$ cat src/rtl/cronometro_pkg.sv
// Shared stopwatch constants: state codes, estado width, BCD digit limits.
// Latency: n/a (declarations only).
// Backpressure: n/a.
package cronometro_pkg;

   localparam int ESTADO_W = 3;

   // State codes shared with the stopwatch state machine
   typedef enum logic [ESTADO_W-1:0] {
      INICIO = 3'd0,
      CONTAR = 3'd1,
      PAUSAR = 3'd2,
      PARAR  = 3'd3
   } estado_t;

   // Upper limit of each BCD digit in MM:SS.CC
   localparam logic [3:0] MAX_CEN_U = 4'd9;
   localparam logic [3:0] MAX_CEN_D = 4'd9;
   localparam logic [3:0] MAX_SEG_U = 4'd9;
   localparam logic [3:0] MAX_SEG_D = 4'd5;
   localparam logic [3:0] MAX_MIN_U = 4'd9;
   localparam logic [3:0] MAX_MIN_D = 4'd5;

   // Six BCD digits, most significant first
   typedef struct packed {
      logic [3:0] min_d;
      logic [3:0] min_u;
      logic [3:0] seg_d;
      logic [3:0] seg_u;
      logic [3:0] cen_d;
      logic [3:0] cen_u;
   } tempo_t;

   // True when every digit sits at its limit (59:59.99)
   function automatic logic tempo_no_limite(input tempo_t t);
      return (t.min_d == MAX_MIN_D) && (t.min_u == MAX_MIN_U) &&
             (t.seg_d == MAX_SEG_D) && (t.seg_u == MAX_SEG_U) &&
             (t.cen_d == MAX_CEN_D) && (t.cen_u == MAX_CEN_U);
   endfunction

endpackage

$ cat src/rtl/digito_bcd.sv
// One BCD digit of the carry chain; wraps at MAX and carries out.
// Latency: q updates on the edge after cin; cout is combinational.
// Backpressure: none; cin is a one-cycle enable.
module digito_bcd
   import cronometro_pkg::*;
#(
   parameter logic [3:0] MAX = MAX_CEN_U
) (
   input  logic       clk,
   input  logic       reset,
   input  logic       clr,
   input  logic       cin,
   output logic [3:0] q,
   output logic       cout
);

   logic [3:0] r_q;

   // Digit register: reset/clear to 0, otherwise step on carry-in with wrap at MAX
   always_ff @(posedge clk) begin
      if (!reset) begin
         r_q <= 4'd0;
      end else if (clr) begin
         r_q <= 4'd0;
      end else if (cin) begin
         r_q <= (r_q == MAX) ? 4'd0 : r_q + 4'd1;
      end
   end

   assign q    = r_q;
   assign cout = cin && (r_q == MAX);

endmodule

$ cat src/rtl/contador_tempo.sv
// Stopwatch timekeeping: prescaler -> centisecond tick -> BCD MM:SS.CC chain -> display register.
// Latency: tick DIV cycles after counting starts; live digits step one cycle after tick; display one cycle behind live.
// Backpressure: none; enable=0 freezes the display while live time keeps running.
module contador_tempo
   import cronometro_pkg::*;
#(
   parameter int CLK_HZ  = 50_000_000,
   parameter int TICK_HZ = 100
) (
   input  logic                clk,
   input  logic                reset,
   input  logic [ESTADO_W-1:0] estado,
   input  logic                contando,
   input  logic                enable,
   output logic [3:0]          min_d,
   output logic [3:0]          min_u,
   output logic [3:0]          seg_d,
   output logic [3:0]          seg_u,
   output logic [3:0]          cen_d,
   output logic [3:0]          cen_u,
   output logic                tick,
   output logic                estouro
);

   localparam int DIV   = CLK_HZ / TICK_HZ;
   localparam int PRE_W = (DIV > 1) ? $clog2(DIV) : 1;

   logic [PRE_W-1:0] r_pre;
   logic             r_tick;
   logic             r_estouro;
   tempo_t           r_disp;

   logic             w_clr;
   logic             w_pre_wrap;
   logic [6:0]       w_carry;
   tempo_t           w_live;

   assign w_clr      = (estado == INICIO);
   assign w_pre_wrap = contando && (r_pre == PRE_W'(DIV - 1));

   // Prescaler: runs while counting, holds the sub-tick fraction across pauses
   always_ff @(posedge clk) begin
      if (!reset) begin
         r_pre <= '0;
      end else if (w_clr) begin
         r_pre <= '0;
      end else if (contando) begin
         r_pre <= w_pre_wrap ? '0 : r_pre + 1'b1;
      end
   end

   // tick/estouro registers. Live time cannot move on the edge that raises tick
   // (tick is never back-to-back), so the current digits decide the wrap.
   always_ff @(posedge clk) begin
      if (!reset) begin
         r_tick    <= 1'b0;
         r_estouro <= 1'b0;
      end else if (w_clr) begin
         r_tick    <= 1'b0;
         r_estouro <= 1'b0;
      end else begin
         r_tick    <= w_pre_wrap;
         r_estouro <= w_pre_wrap && tempo_no_limite(w_live);
      end
   end

   // Live BCD carry chain, least significant digit first
   assign w_carry[0] = r_tick;

   digito_bcd #(.MAX(MAX_CEN_U)) u_cen_u (
      .clk(clk), .reset(reset), .clr(w_clr), .cin(w_carry[0]), .q(w_live.cen_u), .cout(w_carry[1])
   );
   digito_bcd #(.MAX(MAX_CEN_D)) u_cen_d (
      .clk(clk), .reset(reset), .clr(w_clr), .cin(w_carry[1]), .q(w_live.cen_d), .cout(w_carry[2])
   );
   digito_bcd #(.MAX(MAX_SEG_U)) u_seg_u (
      .clk(clk), .reset(reset), .clr(w_clr), .cin(w_carry[2]), .q(w_live.seg_u), .cout(w_carry[3])
   );
   digito_bcd #(.MAX(MAX_SEG_D)) u_seg_d (
      .clk(clk), .reset(reset), .clr(w_clr), .cin(w_carry[3]), .q(w_live.seg_d), .cout(w_carry[4])
   );
   digito_bcd #(.MAX(MAX_MIN_U)) u_min_u (
      .clk(clk), .reset(reset), .clr(w_clr), .cin(w_carry[4]), .q(w_live.min_u), .cout(w_carry[5])
   );
   digito_bcd #(.MAX(MAX_MIN_D)) u_min_d (
      .clk(clk), .reset(reset), .clr(w_clr), .cin(w_carry[5]), .q(w_live.min_d), .cout(w_carry[6])
   );

   // The registered estouro must coincide with the chain's own overflow carry
   a_estouro_carry: assert property (@(posedge clk) disable iff (!reset)
      r_estouro == w_carry[6]);

   // Display register: tracks live time while enabled, freezes for lap view otherwise
   always_ff @(posedge clk) begin
      if (!reset) begin
         r_disp <= '0;
      end else if (enable) begin
         r_disp <= w_live;
      end
   end

   assign min_d   = r_disp.min_d;
   assign min_u   = r_disp.min_u;
   assign seg_d   = r_disp.seg_d;
   assign seg_u   = r_disp.seg_u;
   assign cen_d   = r_disp.cen_d;
   assign cen_u   = r_disp.cen_u;
   assign tick    = r_tick;
   assign estouro = r_estouro;

endmodule

$ cat config.mk
export PLATFORM = ihp-sg13g2
export DESIGN_NAME = contador_tempo
export DESIGN_NICKNAME = d
export VERILOG_FILES = /design/src/rtl/cronometro_pkg.sv /design/src/rtl/digito_bcd.sv /design/src/rtl/contador_tempo.sv
export SDC_FILE = /design/constraint.sdc
export NUM_CORES = 1
export LEC_CHECK = 0
export BUFFER_PORTS_ARGS = -buffer_cell sg13g2_buf_2
export CORE_AREA = 24 24 133 136
export CTS_CLUSTER_DIAMETER = 50
export DETAILED_ROUTE_END_ITERATION = 10
export DIE_AREA = 0 0 157 160
export HOLD_SLACK_MARGIN = 0.15
export PLACE_DENSITY_LB_ADDON = 0.15
export SLEW_MARGIN = 20
export SYNTH_ARGS = -nofsm -noshare
export SYNTH_HDL_FRONTEND = slang
export SYNTH_SLANG_ARGS = --single-unit
$ cat constraint.sdc
create_clock -name clk -period 1.17 [get_ports clk]
set_input_delay 0.117 -clock clk [delete_from_list [all_inputs] [get_ports clk]]
set_output_delay 0.117 -clock clk [all_outputs]
set_load 0.05 [all_outputs]
$ cat ihp-sg13g2_excerpts/config.mk
# From ihp-sg13g2/config.mk (excerpt)
# The design's config.mk overrides what is set with ?=.
export DONT_USE_CELLS += \
sg13g2_lgcp_1 \
sg13g2_sighold \
sg13g2_slgcp_1 \
sg13g2_dfrbp_2
export MIN_ROUTING_LAYER    ?= Metal2
export MAX_ROUTING_LAYER    ?= Metal5
$ cat ihp-sg13g2_excerpts/tech.lef
# From ihp-sg13g2/lef/sg13g2_tech.lef (excerpt)
LAYER Metal2
  TYPE ROUTING ;
  DIRECTION VERTICAL ;
  PITCH 0.48 ;
  WIDTH 0.20 ;
END Metal2
LAYER Metal3
  TYPE ROUTING ;
  DIRECTION HORIZONTAL ;
  PITCH 0.42 ;
  WIDTH 0.20 ;
END Metal3
LAYER Metal4
  TYPE ROUTING ;
  DIRECTION VERTICAL ;
  PITCH 0.48 ;
  WIDTH 0.20 ;
END Metal4
LAYER Metal5
  TYPE ROUTING ;
  DIRECTION HORIZONTAL ;
  PITCH 0.42 ;
  WIDTH 0.20 ;
END Metal5
# From ihp-sg13g2/lef/sg13g2_stdcell.lef (excerpt)
SITE CoreSite
  CLASS CORE ;
  SIZE 0.48 BY 3.78 ;
END CoreSite
$ cat ihp-sg13g2_excerpts/setRC.tcl
# From ihp-sg13g2/setRC.tcl (excerpt)
# Resistance in kohm and capacitance in pF, per um of wire. Final timing uses extracted values instead.
set_layer_rc -layer Metal2 -resistance 2.53519E-03 -capacitance 1.69121E-04
set_layer_rc -layer Metal3 -resistance 1.54329E-03 -capacitance 1.82832E-04
set_layer_rc -layer Metal4 -resistance 6.31424E-04 -capacitance 1.66454E-04
set_layer_rc -layer Metal5 -resistance 6.84051E-04 -capacitance 8.57431E-05
set_wire_rc -signal -resistance 2.07259E-03 -capacitance 1.73072E-04
set_wire_rc -clock -resistance 2.48603E-03 -capacitance 1.44812E-04
$ cat ihp-sg13g2_excerpts/cells.lib
/* An excerpt, not the whole library; the values are those that the flow read. It holds, for a
   selection of cell families, the type with the most instances after synthesis. Some cells of the
   worst setup path after synthesis are included. Some of that path's arcs have their delay table,
   with only the index points near the path's slews and loads. Other cells, attributes and tables
   are omitted. */
/* ihp-sg13g2/lib/sg13g2_stdcell_typ_1p20V_25C.lib */
library (sg13g2_stdcell_typ_1p20V_25C) {
  delay_model : table_lookup;
  capacitive_load_unit (1,pf);
  leakage_power_unit : "1pW";
  time_unit : "1ns";
  voltage_unit : "1V";
  nom_temperature : 25;
  nom_voltage : 1.2;
  operating_conditions (sg13g2_stdcell_typ_1p20V_25C) {
    process : 1;
    temperature : 25;
    voltage : 1.2;
  }
  lu_table_template (TIMING_DELAY_7x7ds1) {
    variable_1 : input_net_transition;
    variable_2 : total_output_net_capacitance;
  }
  cell (sg13g2_a21oi_2) {
    area : 14.5152;
    pin (Y) {
      direction : "output";
      function : "!((A1*A2)+B1)";
      timing () {
        related_pin : "A2";
        timing_sense : negative_unate;
        timing_type : combinational;
        cell_rise (TIMING_DELAY_7x7ds1) {
          index_1 ("0.0186, 0.0966");
          index_2 ("0.001, 0.0468");
          values ( \
            "0.0509954, 0.185723", \
            "0.0785486, 0.218856" \
          );
        }
      }
    }
    pin (A1) {
      direction : "input";
      capacitance : 0.00581304;
    }
    pin (A2) {
      direction : "input";
      capacitance : 0.00608028;
    }
    pin (B1) {
      direction : "input";
      capacitance : 0.00564011;
    }
  }
  cell (sg13g2_and2_1) {
    area : 9.072;
    cell_leakage_power : 137.61;
    pin (X) {
      direction : "output";
      function : "(A*B)";
    }
    pin (A) {
      direction : "input";
      capacitance : 0.00254256;
    }
    pin (B) {
      direction : "input";
      capacitance : 0.00253612;
    }
  }
  cell (sg13g2_dfrbpq_1) {
    area : 48.9888;
    cell_leakage_power : 510.516;
    pin (Q) {
      direction : "output";
      function : "IQ";
      timing () {
        related_pin : "CLK";
        timing_sense : non_unate;
        timing_type : rising_edge;
        cell_rise (TIMING_DELAY_7x7ds1) {
          index_1 ("0.0186, 0.0966");
          index_2 ("0.0234, 0.039, 0.0648");
          values ( \
            "0.221556, 0.264872, 0.336742", \
            "0.259702, 0.303134, 0.374646" \
          );
        }
      }
    }
    pin (CLK) {
      direction : "input";
      capacitance : 0.00276968;
    }
    pin (D) {
      direction : "input";
      capacitance : 0.00141962;
    }
    pin (RESET_B) {
      direction : "input";
      capacitance : 0.00508666;
    }
    ff (IQ,IQN) {
      clear : "RESET_B'";
      clocked_on : "CLK";
      next_state : "D";
    }
  }
  cell (sg13g2_mux2_1) {
    area : 18.144;
    cell_leakage_power : 246.339;
    pin (X) {
      direction : "output";
      function : "(!S*A0)+(S*A1)";
    }
    pin (A0) {
      direction : "input";
      capacitance : 0.00278055;
    }
    pin (A1) {
      direction : "input";
      capacitance : 0.00288461;
    }
    pin (S) {
      direction : "input";
      capacitance : 0.00505031;
    }
  }
  cell (sg13g2_nand2_1) {
    area : 7.2576;
    cell_leakage_power : 81.2456;
    pin (Y) {
      direction : "output";
      function : "!(A*B)";
      timing () {
        related_pin : "A";
        timing_sense : negative_unate;
        timing_type : combinational;
        cell_fall (TIMING_DELAY_7x7ds1) {
          index_1 ("0.174, 0.3294");
          index_2 ("0.001, 0.0234");
          values ( \
            "0.0657727, 0.201198", \
            "0.083334, 0.257155" \
          );
        }
      }
    }
    pin (A) {
      direction : "input";
      capacitance : 0.00288593;
    }
    pin (B) {
      direction : "input";
      capacitance : 0.00297812;
    }
  }
  cell (sg13g2_nand4_1) {
    area : 10.8864;
    pin (Y) {
      direction : "output";
      function : "!(A*B*C*D)";
      timing () {
        related_pin : "A";
        timing_sense : negative_unate;
        timing_type : combinational;
        cell_fall (TIMING_DELAY_7x7ds1) {
          index_1 ("0.0186, 0.0966, 0.174");
          index_2 ("0.001, 0.0234");
          values ( \
            "0.0571422, 0.23621", \
            "0.0832838, 0.269501", \
            "0.101703, 0.302745" \
          );
        }
      }
    }
    pin (A) {
      direction : "input";
      capacitance : 0.00287103;
    }
    pin (B) {
      direction : "input";
      capacitance : 0.00301034;
    }
    pin (C) {
      direction : "input";
      capacitance : 0.00302907;
    }
    pin (D) {
      direction : "input";
      capacitance : 0.00299934;
    }
  }
  cell (sg13g2_nor2_1) {
    area : 7.2576;
    cell_leakage_power : 82.9235;
    pin (Y) {
      direction : "output";
      function : "!(A+B)";
    }
    pin (A) {
      direction : "input";
      capacitance : 0.00304068;
    }
    pin (B) {
      direction : "input";
      capacitance : 0.00291906;
    }
  }
  cell (sg13g2_nor4_2) {
    area : 21.7728;
    pin (Y) {
      direction : "output";
      function : "!(A+B+C+D)";
      timing () {
        related_pin : "D";
        timing_sense : negative_unate;
        timing_type : combinational;
        cell_rise (TIMING_DELAY_7x7ds1) {
          index_1 ("0.0966, 0.174, 0.3294, 0.6408");
          index_2 ("0.001, 0.0468, 0.078");
          values ( \
            "0.0865372, 0.365531, 0.550956", \
            "0.10441, 0.392836, 0.578081", \
            "0.129409, 0.45039, 0.636735", \
            "0.166101, 0.55329, 0.753328" \
          );
        }
      }
    }
    pin (A) {
      direction : "input";
      capacitance : 0.00575888;
    }
    pin (B) {
      direction : "input";
      capacitance : 0.00571716;
    }
    pin (C) {
      direction : "input";
      capacitance : 0.00567206;
    }
    pin (D) {
      direction : "input";
      capacitance : 0.00553397;
    }
  }
  cell (sg13g2_or3_1) {
    area : 12.7008;
    pin (X) {
      direction : "output";
      function : "(A+B+C)";
      timing () {
        related_pin : "B";
        timing_sense : positive_unate;
        timing_type : combinational;
        cell_fall (TIMING_DELAY_7x7ds1) {
          index_1 ("0.0966, 0.174, 0.3294");
          index_2 ("0.001, 0.0234");
          values ( \
            "0.156272, 0.231527", \
            "0.177169, 0.254006", \
            "0.209146, 0.28931" \
          );
        }
      }
    }
    pin (A) {
      direction : "input";
      capacitance : 0.00259423;
    }
    pin (B) {
      direction : "input";
      capacitance : 0.00252763;
    }
    pin (C) {
      direction : "input";
      capacitance : 0.00240308;
    }
  }
}
The excerpt's cells in the synthesized netlist
{"cell": "dfrbpq_1", "count": 69, "area_um2": 3380.2}
{"cell": "nor2_1", "count": 36, "area_um2": 261.3}
{"cell": "mux2_1", "count": 25, "area_um2": 453.6}
{"cell": "and2_1", "count": 25, "area_um2": 226.8}
{"cell": "nand2_1", "count": 19, "area_um2": 137.9}
{"cell": "nand4_1", "count": 13, "area_um2": 141.5}
{"cell": "or3_1", "count": 9, "area_um2": 114.3}
{"cell": "nor4_2", "count": 3, "area_um2": 65.3}
{"cell": "a21oi_2", "count": 1, "area_um2": 14.5}
{"cell": "other types (19)", "count": 133, "area_um2": 1331.8}
{"cell": "total", "count": 333, "area_um2": 6127.2}

Slew, load and delay along the worst setup path after synthesis
No wires, ideal clock.
{"block": "synth_launch", "kind": "flip-flop to flip-flop", "launch_clock_arrival_ns": 0.0000}
{"cell": "dfrbpq_1", "arc": "CLK to Q", "edge_in_out": "rise to rise", "in_slew_ns": 0.0000, "fanout": 4, "load_pF": 0.0615, "arc_delay_ns": 0.3185, "t_out_ns": 0.3185}
{"cell": "nand2_1", "arc": "A to Y", "edge_in_out": "rise to fall", "in_slew_ns": 0.2558, "fanout": 7, "load_pF": 0.0234, "arc_delay_ns": 0.2303, "t_out_ns": 0.5488}
{"cell": "nor4_2", "arc": "D to Y", "edge_in_out": "fall to rise", "in_slew_ns": 0.1820, "fanout": 4, "load_pF": 0.0112, "arc_delay_ns": 0.1704, "t_out_ns": 0.7192}
{"cell": "nand4_1", "arc": "A to Y", "edge_in_out": "rise to fall", "in_slew_ns": 0.1720, "fanout": 6, "load_pF": 0.0166, "arc_delay_ns": 0.2408, "t_out_ns": 0.9600}
{"cell": "or3_1", "arc": "B to X", "edge_in_out": "fall to fall", "in_slew_ns": 0.2266, "fanout": 1, "load_pF": 0.0060, "arc_delay_ns": 0.2054, "t_out_ns": 1.1654}
{"cell": "a21oi_2", "arc": "A2 to Y", "edge_in_out": "fall to rise", "in_slew_ns": 0.0465, "fanout": 1, "load_pF": 0.0014, "arc_delay_ns": 0.0621, "t_out_ns": 1.2274}
{"block": "synth_path_end", "arrival_ns": 1.2274, "required_ns": 1.0455, "path_slack_ns": -0.1819}

==> flow_metrics.env <==
export IMPL_status="finished, violations left"
export IMPL_violations="max-fanout violations"
export IMPL_clk_latency_ns=0.33
export IMPL_dr_total_vias=2662
export IMPL_setup_viol=0
export IMPL_max_clock_path_buffers=2
export IMPL_nets=515
export IMPL_ys_ff_latch=69
export IMPL_die_area_mm2=0.0251
export IMPL_taps=0
export IMPL_p_leak_nw=266
export IMPL_whs_ns=0.215
export IMPL_fmax_mhz=862
export IMPL_ir_worst_vdd_uv=7310
export IMPL_routed_wl_mm=10.1
export IMPL_gp_congestion=0.452
export IMPL_skew_ns=0.00298
export IMPL_synth_xor_area_share_pct=6.16
export IMPL_final_cells=517
export IMPL_worstMarginPinSlew_ns=0.241
export IMPL_maxCapViolCount=0
export IMPL_grt_max_degree=17
export IMPL_syn_area_mm2=0.00613
export IMPL_drive_gt1_share_pct=15.7
export IMPL_slew_limit_headroom_pct=90.4
export IMPL_cts_sink_count=69
export IMPL_cts_reportedPaths_clkPinSlew_ns=0.03
export IMPL_dp_hpwl_mm=7.46
export IMPL_cts_tree="done"
export IMPL_setup_tns_ns=0
export IMPL_dpl_cell_area_mm2=0.00722
export IMPL_cp_max_fo=6
export IMPL_worstPathRequired_ns=1.36
export IMPL_ys_types=28
export IMPL_rows=28
export IMPL_synth_area_leaders="dfrbpq_1 (55%), mux2_1 (7.4%), nor2_1 (4.3%)"
export IMPL_ioPinCount=33
export IMPL_syn_inst=333
export IMPL_vias_per_cell=5.15
export IMPL_finalCritPeriodShare_pct=99.2
export IMPL_synth_simple_gate_area_share_pct=23.8
export IMPL_coreArea_mm2=0.0115
export IMPL_fillers=567
export IMPL_synth_mux_area_share_pct=7.40
export IMPL_start_util_pct=53.1
export IMPL_fin_crit_ns=1.16
export IMPL_die_height_um=160
export IMPL_final_hold_viol_count=0
export IMPL_synth_compound_area_share_pct=4.59
export IMPL_multiInputGateArea_mm2=0.00264
export IMPL_slew_viol_final=0
export IMPL_drcViolationCount=0
export IMPL_pre_cts_ws_ns=-0.0242
export IMPL_yosysSeqAreaShare_pct=55.2
export IMPL_grt_usage_pct=5.68
export IMPL_htreeDepth=4
export IMPL_stdcell_area_mm2=0.00791
export IMPL_synth_top_area_share_pct=55.2
export IMPL_drt_initial_drc_count=124
export IMPL_grt_pass1_wl_mm=16.2
export IMPL_hold_path_class="in -> reg"
export IMPL_final_setup_worst_slack_ns=0.00990
export IMPL_critPathLaunchType="input pin"
export IMPL_path_class="in -> reg"
export IMPL_crit_path_end_kind="register"
export IMPL_powerDensity_mw_per_mm2=636
export IMPL_cts_made_buffers=17
export IMPL_dp_cells=472
export IMPL_seqCellArea_mm2=0.00339
export IMPL_num_antenna_cells=0
export IMPL_syn_to_final_growth_pct=29.2
export IMPL_postRouteAntennaNets=0
export IMPL_antenna_found_initial=0
export IMPL_totalPowerFinal_mw=5.03
export IMPL_cts_root_buffer="buf_4"
export IMPL_syn_area_per_cell_um2=18.4
export IMPL_synth_warnings=1
export IMPL_rsz0062_at_grt="yes"
export IMPL_drt_wirelength_per_cell_um=19.6
export IMPL_synth_comb_area_leader="simple AND/OR/NAND/NOR gates"
export IMPL_port_buffers=32
export IMPL_die_w_um=157
export IMPL_fanout_violations=1
export IMPL_arrival_ns=1.35
export IMPL_fin_util_pct=68.6
export IMPL_dr_pass1_iters=4
export IMPL_yosys_area_top_type="dfrbpq_1"
export IMPL_grt_overflow_total=0
export IMPL_grt_pass1_vias=2671
[worst max-delay path, stage by stage]
cell and delay (ns):
dlygate4sd3_1 0.34, buf_2 0.10, nand4_1 0.18, nor4_2 0.16, nand4_1 0.19, buf_1 0.12
nor4_2 0.13
[timing repair]
action                     in CTS  in global routing
setup buffers                   5                  9
resized for setup               1                 19
setup endpoints to repair       6                 25
hold endpoints to repair       24                  0
pin swaps                       2                 16
hold buffers                    4                  0
[cells by family (layout without fill, tap and decap cells)]
family / Yosys count / in the layout
AO/OA/AOI/OAI: 30 / 30
XOR/XNOR: 26 / 26
buffers and inverters: 26 / 142
flip-flops: 69 / 69
multiplexers: 25 / 25
other: 1 / 69
AND/OR/NAND/NOR: 156 / 156
[cell type report]
type / instances / area share, %
clock buffers: 17 / 4.95
clock inverters: 11 / 0.757
inverters: 12 / 0.825
multi-input cells: 237 / 33.3
flip-flops and latches: 69 / 42.9
tie cells: 69 / 6.33
repair buffers: 102 / 11.0
[power by group]
part	switching (mW)	internal [mW]
Combinational	0.0747	0.0447
Clock	0.655	1.06
Sequential	0.00141	3.20
[sequential cells by signal, indices dropped and copies added, names as in the netlist]
signal and cells:
min_u 4, u_seg_d.q 4, seg_d 4, u_seg_u.q 4, seg_u 4, u_cen_d.q 4
r_pre 19, cen_u 4, cen_d 4, u_min_u.q 4, estouro 1, u_min_d.q 4
u_cen_u.q 4, tick 1, min_d 4
[final timing paths]
kind / startpoint / to / slack (ns) / cells past startpoint
worst max-delay path: contando / estouro$_SDFF_PP0_ / 0.01 / 7
worst min register to register: r_pre[18]$_SDFFE_PP0P_ / r_pre[18]$_SDFFE_PP0P_ / 0.32 / 2
worst min-delay path: estado[1] / u_seg_d.q[1]$_SDFFE_PP0P_ / 0.21 / 5
worst max register to register: u_seg_d.q[3]$_SDFFE_PP0P_ / u_min_u.q[3]$_SDFFE_PP0P_ / 0.02 / 6
[placed cells by master, fill, tap and decap left out, drive strengths merged, types with 15 or more instances in the layout]
cell    instances
a21oi          17
and2           25
buf           115
dfrbpq         69
inv            23
mux2           25
nand2          19
nand3          15
nor2           36
tiehi          69
[synthesized netlist by cell type (all sizes together)]
cell type and count:
mux2 25, nor3 9, inv 12, buf 14
nand3 15, and4 3, and3 2, nor2b 10
and2 25, tiehi 1, nor4 7, nand2b 7
nand4 13, o21ai 12, nand2 19, nand3b 1
dfrbpq 69, a21oi 17, nor2 36, xnor2 12
a21o 1, xor2 14, or3 9
[per-layer routing]
layer   global-route usage, %  vias up  wire length [µm]  part of all wire (%)
Metal5                      0        -                20                  0.20
Metal4                      0        3               245                   2.4
Metal3                   8.31       60              3890                    38
Metal2                   15.1     1118              5990                    59
Metal1                      -     1481                 -                     -
Note: power is estimated with default switching activity, not from simulation.
